`config.mk`:
```
export PLATFORM = asap7
export DESIGN_NAME = switch_debouncer
export DESIGN_NICKNAME = d
export VERILOG_FILES = /design/src/rtl/switch_debouncer.sv
export SDC_FILE = /design/constraint.sdc
export NUM_CORES = 1
export LEC_CHECK = 0
export BUFFER_PORTS_ARGS = -buffer_cell BUFx2_ASAP7_75t_R
export CORE_MARGIN = 1.5
export CORE_UTILIZATION = 45
export CORNER = BC
export CTS_CLUSTER_SIZE = 14
export DETAILED_ROUTE_END_ITERATION = 8
export PLACE_DENSITY = 0.74
export SLEW_MARGIN = 10
export SYNTH_ARGS = -nofsm -noshare
export SYNTH_HDL_FRONTEND = slang
export SYNTH_SLANG_ARGS = --single-unit
```
`constraint.sdc`:
```
# times in ps, capacitances in fF
create_clock -name i_clk -period 210 [get_ports i_clk]
set_clock_uncertainty 10 [all_clocks]
set_input_delay 10.5 -clock i_clk [delete_from_list [all_inputs] [get_ports i_clk]]
set_output_delay 10.5 -clock i_clk [all_outputs]
set_load 1 [all_outputs]
```
`src/rtl/switch_debouncer.sv`:
```
// Multi-channel switch debouncer: 2-flop synchronizer plus a per-channel 4-state accept FSM.
// Define SWITCH_DEBOUNCER_EDGE_PULSE_EN to build the o_rise/o_fall pulse logic; otherwise they are tied low.
//
// state      | meaning
// STABLE0    | accepted level 0, sample matches
// PEND1      | sample is 1, counting stable samples before accepting 1
// STABLE1    | accepted level 1, sample matches
// PEND0      | sample is 0, counting stable samples before accepting 0
module switch_debouncer #(
  parameter int N_CH    = 3,
  parameter int CNT_MAX = 500000
) (
  input  logic            i_clk,
  input  logic            i_rst_n,
  input  logic [N_CH-1:0] i_switch,
  output logic [N_CH-1:0] o_switch,
  output logic [N_CH-1:0] o_busy,
  output logic [N_CH-1:0] o_rise,
  output logic [N_CH-1:0] o_fall
);

  localparam int CW = $clog2(CNT_MAX + 1);
  localparam logic [CW-1:0] CNT_LAST = CW'(CNT_MAX - 1);

  typedef enum logic [1:0] {
    ST_STABLE0 = 2'd0,
    ST_PEND1   = 2'd1,
    ST_STABLE1 = 2'd2,
    ST_PEND0   = 2'd3
  } state_t;

  logic [N_CH-1:0] r_sync1;
  logic [N_CH-1:0] r_sync2;

  always_ff @(posedge i_clk) begin
    if (!i_rst_n) begin
      r_sync1 <= '0;
      r_sync2 <= '0;
    end else begin
      r_sync1 <= i_switch;
      r_sync2 <= r_sync1;
    end
  end

  for (genvar g = 0; g < N_CH; g++) begin : g_ch
    state_t        r_state;
    state_t        w_state_nxt;
    logic [CW-1:0] r_cnt;
    logic [CW-1:0] w_cnt_nxt;
    logic          w_accept;
    logic          r_sw;
    logic          w_s;

    assign w_s = r_sync2[g];

    always_ff @(posedge i_clk) begin
      if (!i_rst_n) begin
        r_state <= ST_STABLE0;
        r_cnt   <= '0;
        r_sw    <= 1'b0;
      end else begin
        r_state <= w_state_nxt;
        r_cnt   <= w_cnt_nxt;
        if (w_accept) r_sw <= ~r_sw;
      end
    end

    // Any sample disagreeing with the pending level drops straight back to the stable state.
    always_comb begin
      w_state_nxt = r_state;
      w_cnt_nxt   = r_cnt;
      w_accept    = 1'b0;
      case (r_state)
        ST_STABLE0: begin
          if (w_s) begin
            w_state_nxt = ST_PEND1;
            w_cnt_nxt   = '0;
          end
        end
        ST_PEND1: begin
          if (!w_s) begin
            w_state_nxt = ST_STABLE0;
            w_cnt_nxt   = '0;
          end else if (r_cnt == CNT_LAST) begin
            w_state_nxt = ST_STABLE1;
            w_cnt_nxt   = '0;
            w_accept    = 1'b1;
          end else begin
            w_cnt_nxt = r_cnt + 1'b1;
          end
        end
        ST_STABLE1: begin
          if (!w_s) begin
            w_state_nxt = ST_PEND0;
            w_cnt_nxt   = '0;
          end
        end
        ST_PEND0: begin
          if (w_s) begin
            w_state_nxt = ST_STABLE1;
            w_cnt_nxt   = '0;
          end else if (r_cnt == CNT_LAST) begin
            w_state_nxt = ST_STABLE0;
            w_cnt_nxt   = '0;
            w_accept    = 1'b1;
          end else begin
            w_cnt_nxt = r_cnt + 1'b1;
          end
        end
        default: begin
          w_state_nxt = ST_STABLE0;
          w_cnt_nxt   = '0;
        end
      endcase
    end

    assign o_switch[g] = r_sw;
    assign o_busy[g]   = (r_state == ST_PEND1) || (r_state == ST_PEND0);

`ifdef SWITCH_DEBOUNCER_EDGE_PULSE_EN
    logic r_rise;
    logic r_fall;

    always_ff @(posedge i_clk) begin
      if (!i_rst_n) begin
        r_rise <= 1'b0;
        r_fall <= 1'b0;
      end else begin
        r_rise <= w_accept && (r_state == ST_PEND1);
        r_fall <= w_accept && (r_state == ST_PEND0);
      end
    end

    assign o_rise[g] = r_rise;
    assign o_fall[g] = r_fall;
`else
    assign o_rise[g] = 1'b0;
    assign o_fall[g] = 1'b0;
`endif
  end

endmodule

```
`asap7_excerpts/config.mk`:
```
# From asap7/config.mk (excerpt)
# The design's config.mk overrides what is set with ?=.
export DONT_USE_CELLS          = *x1p*_ASAP7* *xp*_ASAP7*
export DONT_USE_CELLS          += SDF* ICG*
export IO_PLACER_H             ?= M4
export IO_PLACER_V             ?= M5
export MIN_ROUTING_LAYER       ?= M2
export MIN_CLK_ROUTING_LAYER   ?= M4
export MAX_ROUTING_LAYER       ?= M7
```
`asap7_excerpts/tech.lef`:
```
# From asap7/lef/asap7_tech_1x_201209.lef (excerpt)
LAYER M1
  TYPE ROUTING ;
  DIRECTION VERTICAL ;
  PITCH 0.036 ;
  WIDTH 0.018 ;
END M1
LAYER M2
  TYPE ROUTING ;
  DIRECTION HORIZONTAL ;
  WIDTH 0.018 ;
  PITCH 0.045 0.036 ;
END M2
LAYER M3
  TYPE ROUTING ;
  DIRECTION VERTICAL ;
  PITCH 0.036 ;
  WIDTH 0.018 ;
END M3
LAYER M4
  TYPE ROUTING ;
  DIRECTION HORIZONTAL ;
  PITCH 0.048 ;
  WIDTH 0.024 ;
END M4
LAYER M5
  TYPE ROUTING ;
  DIRECTION VERTICAL ;
  PITCH 0.048 ;
  WIDTH 0.024 ;
END M5
LAYER M6
  TYPE ROUTING ;
  DIRECTION HORIZONTAL ;
  PITCH 0.064 ;
  WIDTH 0.032 ;
END M6
LAYER M7
  TYPE ROUTING ;
  DIRECTION VERTICAL ;
  PITCH 0.064 ;
  WIDTH 0.032 ;
  TYPE ROUTING ;
  DIRECTION VERTICAL ;
END M7
# From asap7/lef/asap7sc7p5t_28_R_1x_220121a.lef (excerpt)
SITE asap7sc7p5t
  CLASS CORE ;
  SIZE 0.054 BY 0.270 ;
END asap7sc7p5t
```
`asap7_excerpts/setRC.tcl`:
```
# From asap7/setRC.tcl (excerpt)
# kohm/um and fF/um, for estimates until the routed wires are extracted.
set_layer_rc -layer M2 -resistance 4.62311E-02 -capacitance 1.84542E-01
set_layer_rc -layer M3 -resistance 3.63251E-02 -capacitance 1.53955E-01
set_layer_rc -layer M4 -resistance 2.03083E-02 -capacitance 1.89434E-01
set_layer_rc -layer M5 -resistance 1.93005E-02 -capacitance 1.71593E-01
set_layer_rc -layer M6 -resistance 1.18619E-02 -capacitance 1.76146E-01
set_layer_rc -layer M7 -resistance 1.25311E-02 -capacitance 1.47030E-01
set_wire_rc -signal -resistance 3.23151E-02 -capacitance 1.73323E-01
set_wire_rc -clock -resistance 5.13971E-02 -capacitance 1.44549E-01
```
`asap7_excerpts/cells.lib`:
```
/* An excerpt, not the whole library; the values are those that the flow read. Cells: for some kinds
   of gate, the type with the most instances after synthesis. It also covers part of the worst setup
   path after synthesis. Some of that path's arcs have their delay table, in full. The other tables
   are samples, cut to their first index points. Units and nominal conditions, the same in each
   file, are given once. Everything else is left out. */
/* asap7/lib/NLDM/asap7sc7p5t_AO_RVT_FF_nldm_211120.lib.gz */
library (asap7sc7p5t_AO_RVT_FF_nldm_211120) {
  delay_model : table_lookup;
  capacitive_load_unit (1,ff);
  leakage_power_unit : "1pW";
  time_unit : "1ps";
  voltage_unit : "1V";
  input_threshold_pct_fall : 50;
  input_threshold_pct_rise : 50;
  nom_temperature : 0;
  nom_voltage : 0.77;
  output_threshold_pct_fall : 50;
  output_threshold_pct_rise : 50;
  slew_lower_threshold_pct_fall : 10;
  slew_lower_threshold_pct_rise : 10;
  slew_upper_threshold_pct_fall : 90;
  slew_upper_threshold_pct_rise : 90;
  operating_conditions (PVT_0P77V_0C) {
    process : 1;
    temperature : 0;
    voltage : 0.77;
  }
  cell (AO21x1_ASAP7_75t_R) {
    area : 0.08748;
    leakage_power () {
      value : 82.0151;
    }
    pin (Y) {
      direction : output;
      function : "(A1 * A2) + (B)";
      max_capacitance : 46.08;
    }
    pin (A1) {
      direction : input;
      capacitance : 0.620008;
    }
    pin (A2) {
      direction : input;
      capacitance : 0.634173;
    }
    pin (B) {
      direction : input;
      capacitance : 0.634463;
    }
  }
}
/* asap7/lib/NLDM/asap7sc7p5t_INVBUF_RVT_FF_nldm_220122.lib.gz */
library (asap7sc7p5t_INVBUF_RVT_FF_nldm_211120) {
  lu_table_template (delay_template_7x7_x1) {
    variable_1 : input_net_transition;
    variable_2 : total_output_net_capacitance;
  }
  cell (BUFx3_ASAP7_75t_R) {
    area : 0.08748;
    pin (Y) {
      direction : output;
      function : "A";
      max_capacitance : 92.16;
      timing () {
        related_pin : "A";
        timing_sense : positive_unate;
        timing_type : combinational;
        cell_fall (delay_template_7x7_x1) {
          index_1 ("5, 10, 20, 40, 80, 160, 320");
          index_2 ("1.44, 2.88, 5.76, 11.52, 23.04, 46.08, 92.16");
          values ( \
            "12.1753, 13.7857, 16.5021, 21.2998, 30.376, 48.2728, 83.9723", \
            "13.7892, 15.4008, 18.1104, 22.91, 31.9999, 49.9048, 85.5989", \
            "16.8735, 18.4813, 21.196, 26.0084, 35.091, 52.977, 88.6855", \
            "21.4569, 23.1935, 26.0286, 30.9357, 40.0614, 57.9568, 93.6266", \
            "27.9178, 29.7985, 32.795, 37.8172, 47.0131, 64.9496, 100.498", \
            "36.7644, 38.8452, 42.1467, 47.4446, 56.6964, 74.5096, 110.114", \
            "49.6091, 51.953, 55.6697, 61.3955, 71.0156, 88.8578, 124.479" \
          );
        }
      }
    }
    pin (A) {
      direction : input;
      capacitance : 0.693513;
    }
  }
  cell (INVx1_ASAP7_75t_R) {
    area : 0.04374;
    leakage_power () {
      value : 32.6162;
    }
    pin (Y) {
      direction : output;
      function : "!A";
      max_capacitance : 46.08;
    }
    pin (A) {
      direction : input;
      capacitance : 0.683716;
    }
  }
}
/* asap7/lib/NLDM/asap7sc7p5t_SIMPLE_RVT_FF_nldm_211120.lib.gz */
library (asap7sc7p5t_SIMPLE_RVT_FF_nldm_250407) {
  lu_table_template (delay_template_7x7) {
    variable_1 : input_net_transition;
    variable_2 : total_output_net_capacitance;
  }
  cell (OR4x1_ASAP7_75t_R) {
    area : 0.10206;
    pin (Y) {
      direction : output;
      function : "(A) + (B) + (C) + (D)";
      max_capacitance : 46.08;
      timing () {
        related_pin : "C";
        timing_sense : positive_unate;
        timing_type : combinational;
        cell_fall (delay_template_7x7) {
          index_1 ("5, 10, 20, 40, 80, 160, 320");
          index_2 ("0.72, 1.44, 2.88, 5.76, 11.52, 23.04, 46.08");
          values ( \
            "25.011, 27.8934, 32.5978, 40.5182, 54.6336, 81.568, 134.871", \
            "25.9044, 28.7735, 33.4832, 41.4054, 55.5268, 82.4623, 135.765", \
            "27.6714, 30.5369, 35.2469, 43.1719, 57.2928, 84.2386, 137.544", \
            "30.6466, 33.6204, 38.3894, 46.3987, 60.5524, 87.5018, 140.802", \
            "35.292, 38.3431, 43.2666, 51.441, 65.8672, 92.9728, 146.29", \
            "43.4682, 46.7068, 51.8352, 60.2463, 74.8031, 102.075, 155.58", \
            "58.0273, 61.5575, 67.1063, 75.9418, 90.8791, 118.162, 171.656" \
          );
        }
      }
    }
    pin (A) {
      direction : input;
      capacitance : 0.65693;
    }
    pin (B) {
      direction : input;
      capacitance : 0.613645;
    }
    pin (C) {
      direction : input;
      capacitance : 0.612334;
    }
    pin (D) {
      direction : input;
      capacitance : 0.630443;
    }
  }
}
/* asap7/lib/NLDM/asap7sc7p5t_SEQ_RVT_FF_nldm_220123.lib */
library (asap7sc7p5t_SEQ_RVT_FF_nldm_220123) {
  lu_table_template (delay_template_7x7) {
    variable_1 : input_net_transition;
    variable_2 : total_output_net_capacitance;
  }
  power_lut_template (passive_power_template_7x1) {
    variable_1 : input_transition_time;
  }
  cell (DFFHQNx1_ASAP7_75t_R) {
    area : 0.2916;
    leakage_power () {
      value : 150.698;
    }
    pin (QN) {
      direction : output;
      function : "IQN";
      max_capacitance : 46.08;
      timing () {
        related_pin : "CLK";
        timing_sense : non_unate;
        timing_type : rising_edge;
        cell_fall (delay_template_7x7) {
          index_1 ("5, 10, 20, 40, 80, 160, 320");
          index_2 ("0.72, 1.44, 2.88, 5.76, 11.52, 23.04, 46.08");
          values ( \
            "32.221, 35.789, 41.5655, 50.4255, 65.2031, 92.4605, 145.878", \
            "33.746, 37.3171, 43.095, 51.954, 66.7169, 93.9906, 147.409", \
            "36.461, 40.0331, 45.8049, 54.6668, 69.46, 96.7046, 150.123", \
            "40.3932, 43.9543, 49.7248, 58.5865, 73.3693, 100.627, 154.045", \
            "45.564, 49.1282, 54.8955, 63.7651, 78.5317, 105.809, 159.231", \
            "52.3004, 55.8437, 61.6145, 70.4879, 85.2735, 112.537, 165.966", \
            "60.604, 64.1543, 69.9242, 78.7897, 93.5819, 120.861, 174.31" \
          );
        }
      }
    }
    pin (CLK) {
      direction : input;
      capacitance : 0.52201;
      internal_power () {
        when : "(!D * !QN)";
        fall_power (passive_power_template_7x1) {
          index_1 ("5, 10, 20");
          values ( \
            "0.729938, 0.724046, 0.718802" \
          );
        }
      }
    }
    pin (D) {
      direction : input;
      capacitance : 0.62135;
    }
    ff (IQN,IQNN) {
      clocked_on : "CLK";
      next_state : "!D";
    }
  }
}
```
# Word level (Yosys, flattened, before mapping)
# Cells that the tools add are included.
# word_totals
regBits,72
inputBits,5
output_inout_bits,12
wordCells,104
# classes
add_sub_neg,3
n_eq_ne,24
muxes,51
bitwise_logic,3
reduce_logical,12
# op_table
cell,n
19-bit two-way mux,15
19-bit one-hot mux with 4 select lines,3
"19-bit by 1-bit adder with 19-bit output, second input constant",3
"19-bit == test, second input constant",3
2-bit two-way mux,18
2-bit one-hot mux with 4 select lines,3
"3-bit inequality test, second input constant",6
"2-bit == test, second input constant",6
"2-bit inequality test, second input constant",6
4-bit AND reduction,3
1-bit two-way mux,9
"2-bit by 1-bit == test with 1-bit output, second input constant",3
2-bit logical NOT,3
1-bit one-hot mux with 2 select lines,3
2-bit AND reduction,3
1-bit logical OR,3
1-bit inverter,3

# Longest topological paths before layout
# logic_depth
depth_word,4
ltp_mapped,7

# Worst setup path before layout
# No wires, ideal clock.
# synth_path
path_type,reg-to-reg
from,register g_ch[0].r_cnt[5]
to,register g_ch[0].r_cnt[17]
setup_time_ps,15.0
arrival_time_ps,190.4
required_ps,185.0
path_slack_ps,-5.4
stages_incl_launch_ff,7
path_buffers,1
synth_period_minus_slack_ps,215.4
path_cell_list,DFFHQNx1 > OR5x1 > OR2x2 > BUFx3 > OR4x1 > XOR2x2 > AND2x2
# synth_between
elab_chain_len,4
# synth_rtl
element,line,source
start: declaration,48,logic [CW-1:0] r_cnt;
start signal: assignment,63,r_cnt <= w_cnt_nxt;
19-bit by 1-bit adder with 19-bit output / 19-bit == test (equally long branches),-,
19-bit two-way mux *,"84, 102",
"19-bit two-way mux, on equally long branches","99, 81",
19-bit one-hot mux with 4 select lines *,73,case (r_state)
# Every way passes the cells marked *; elsewhere a longest branch is shown, timed or not.
# A chain may end at the register's enable or synchronous reset.

# Worst setup path in the final report
# layout_path
from,register g_ch[1].r_cnt[3]
to,register g_ch[1].r_cnt[17]
# layout_between
elab_chain_len,4
# layout_rtl
element,line
start: declaration,48
start signal: assignment,63
19-bit by 1-bit adder with 19-bit output / 19-bit == test (equally long branches),-
19-bit two-way mux *,"84, 102"
"19-bit two-way mux, on equally long branches","99, 81"
19-bit one-hot mux with 4 select lines *,73
# Marks and branches as above.

# Cells and area after synthesis, for the excerpt's cell types
# synth_cells_by_type
lib_cell,n,total_area_um2
DFFHQNx1,72,20.995
INVx1,62,2.712
AO21x1,37,3.237
OR4x1,14,1.429
BUFx3,8,0.700
types not in the excerpt (37),285,29.568
total,478,58.641

# Cell delays on the worst setup path before layout
# No wires, ideal clock.
# synth_launch
path_type,reg-to-reg
launch_clock_arrival_ps,0.0
# synth_path_arcs
lib_cell,arc,edges,in_slew_ps,fanout,load_fF,cell_delay_ps
DFFHQNx1,CLK -> QN,rise -> fall,0.0,7,5.18,47.1
OR5x1,D -> Y,fall -> fall,35.5,3,2.23,41.8
OR2x2,A -> Y,fall -> fall,19.6,1,0.69,18.7
BUFx3,A -> Y,fall -> fall,6.3,9,5.87,17.0
OR4x1,C -> Y,fall -> fall,12.9,1,1.08,27.8
XOR2x2,B -> Y,fall -> rise,12.1,1,0.57,24.4
AND2x2,A -> Y,rise -> rise,6.6,1,0.62,13.5
# synth_path_end
arrival_time_ps,190.4
required_ps,185.0
path_slack_ps,-5.4

==> flow_metrics.tcl <==
set metrics [dict create \
    area_delta_synth_final_pct 16.86 \
    yosys_register_bits 72 \
    post-route-util 0.5433 \
    std_cell_rows 41 \
    port_buffers 10 \
    yosys_warnings 1 \
    max-slew-margin-rel 0.7427 \
    fin_nets 554 \
    critPathMaxFanout 7 \
    status "finished clean" \
    yosysSeqAreaShare 0.3580 \
    crit_required_ps 243 \
    die_w_um 14.42 \
    synth_flop_cell "DFFHQNx1" \
    avgRoutedWirePerCell_um 1.703 \
    overflow 0 \
    max_clock_freq_mhz 4833 \
    start_kind "flip-flop" \
    slowest_stage "OR5x2" \
    total_power_mw 1.029 \
    wl_m2_um 430 \
    dr.pass1.iters 4 \
    cts.sinks 72 \
    vdd_drop_max_uv 4142 \
    drc 0 \
    cp_slowest_stage_delay_ps 51 \
    final_layout_size_suffix_gt1_frac 0.3773 \
    setup_viol 0 \
    ys_top_cells_by_count "DFFHQNx1 (72), INVx1 (62), AO21x1 (37), AND2x2 (31), AND3x1 (31)" \
    root_buffer "BUFx4" \
    holdWs_ps 7.008 \
    vias 4390 \
    dp_hpwl_um 783.1 \
    grt_pass1_wl_um 1765 \
    start_util 0.4649 \
    worstPathBufferInverterCount 1 \
    wl_m4_um 103 \
    tritoncts "built" \
    diodes 0 \
    insertion_delay_ps 48 \
    min_period_over_period 0.9854 \
    netlist.top_cell.by_area "DFFHQNx1" \
    ios 17 \
    yosys.cell_types.count 42 \
    layout.filler_cells 629 \
    grt_pass1_vias 4175 \
    cts_buffers 9 \
    drt_iter0_markers 111 \
    min_period_ps 206.9 \
    viasPerCell 6.903 \
    cp-end-kind "flip-flop" \
    cp_cell_sequence "OR5x2 -> OR4x1 -> INVx1 -> AND4x1 -> AO221x1" \
    core-area_um2 126.1 \
    gp_congestion 0.5578 \
    die_area_um2 207.8 \
    synth_cells 478 \
    synth_top_area_share 0.3580 \
    clock_path_buffers 2 \
    clk_pin_slew_ps 19 \
    postRouteAntennaNets 0 \
    synth.area.top_cells "DFFHQNx1 (36%), AO21x1 (5.5%), AND2x2 (4.6%)" \
    p_leak_nw 47.86 \
    hold_viol_final 0 \
    synth_area_um2 58.64 \
    syn_area_per_cell_um2 0.1227 \
    synthAdderAreaFrac 0 \
    top_layer "M5" \
    drv_cap 0 \
    grt_usage 0.06290 \
    maxSlewViolCount 0 \
    synth_comb_area_leader "simple AND/OR/NAND/NOR gates" \
    synth.most_common_cell "DFFHQNx1" \
    grt_max_degree 27 \
    synthArstFlopShare 0 \
    p_per_area_nw_per_um2 15020 \
    synth_xor_area_frac 0.03008 \
    criticalPathCategory "flip-flop to flip-flop" \
    fp.dieH_um 14.42 \
    hold_class "input pin to flip-flop" \
    synth_compound_area_frac 0.2071 \
    yosys.area_share.simple 0.3143 \
    worst_path_dominant_cell_family "simple AND/OR/NAND/NOR gates" \
    critPathArrivalTime_ps 240 \
    wl_m3_um 532 \
    rsz0062_at_grt "yes" \
    tightest_slew_ps 82.33 \
    wl_um 1083 \
    htree_num_levels 3 \
]
## power by group
part / total, mW / internal, mW / switching (mW)
sequential: 0.519 / 0.517 / 0.00223
combinational: 0.0635 / 0.0285 / 0.0350
clock: 0.447 / 0.242 / 0.205
## repair_timing
action                     CTS  global route
hold buffers                13             0
hold endpoints to repair    15             0
setup endpoints to repair    0             4
setup buffers                0             3
gates resized for setup      0             1
## layout make-up
| cell class | instances | area (um^2) | area share |
|---|---|---|---|
| sequential | 72 | 21.01 | 0.3066 |
| clock inverter | 5 | 0.3937 | 0.005745 |
| timing repair buffer | 85 | 7.334 | 0.1070 |
| multi-input combinational | 312 | 32.57 | 0.4753 |
| inverter | 63 | 2.770 | 0.04043 |
| tap | 82 | 2.391 | 0.03489 |
| clock buffer | 11 | 1.793 | 0.02617 |
| tie | 6 | 0.2624 | 0.003830 |
## layout by cell type, fill, tap and decap left out, types with 2 or more instances in the layout
cell type	count
TIELOx1	6
AND3x1	31
BUFx6f	4
OR3x1	26
AO31x2	4
NAND2x1	8
OR3x2	3
INVx3	4
XOR2x2	5
OR5x1	12
BUFx24	2
AO221x1	5
BUFx3	58
AND3x2	2
OR2x2	14
OA211x2	12
NOR2x1	25
BUFx2	23
AO32x1	6
OR4x1	14
XNOR2x2	6
OA21x2	16
AOI21x1	5
INVx1	62
AO22x2	2
BUFx4	9
AND5x1	3
AND2x2	31
OAI21x1	6
AND4x1	22
OA31x2	6
DFFHQNx1	71
AO21x1	37
## state kept, by name, summed over array words and instances, names as in the netlist
name,count
g_ch.r_state,6
r_sync2,3
g_ch.r_cnt,57
r_sync1,3
g_ch.r_sw,3
## cell families after synthesis
| kind of cell | count (synthesis) |
|---|---|
| other cells | 1 |
| xor+xnor | 11 |
| simple gates | 196 |
| buf+inv | 94 |
| flops | 72 |
| compound gates | 104 |
## worst reg2reg max path, stage by stage, from the launching register on
cell,delay [ps]
DFFHQNx1,45
OR5x2,51
OR4x1,39
INVx1,15
AND4x1,23
AO221x1,18
## through the flow
stage / TNS, ps / setup WS [ps] / cell area [um^2] / instances
global placement: 0 / 2.227 / 64.78 / 603
CTS: 0 / 2.295 / 67.91 / 632
floorplan: 0 / 0.9231 / 58.93 / 483
finish: 0 / 3.070 / 68.53 / 636
detailed placement: -1.145 / -1.145 / 64.78 / 603
global route: -2.480 / -2.480 / 68.53 / 636
## metal layers
layer / GRT usage / vias to the layer above
M5: 0.01370 / 0
M6: 0 / 0
M3: 0.1251 / 226
M4: 0.02547 / 18
M7: 0 / -
M1: - / 1820
M2: 0.1419 / 2326
## path summary, 6_finish.rpt
kind	endpoint	slack (ps)	from	depth (start not counted)
worst max-delay path	g_ch[1].r_cnt[17]	3	g_ch[1].r_cnt[3]	5
worst min-delay path	g_ch[0].r_cnt[12]	7	i_rst_n	4
worst max register to register	g_ch[1].r_cnt[17]	3	g_ch[1].r_cnt[3]	5
worst min register to register	r_sync2[1]	22	r_sync1[1]	1
Power figures use the tool's default switching activity.
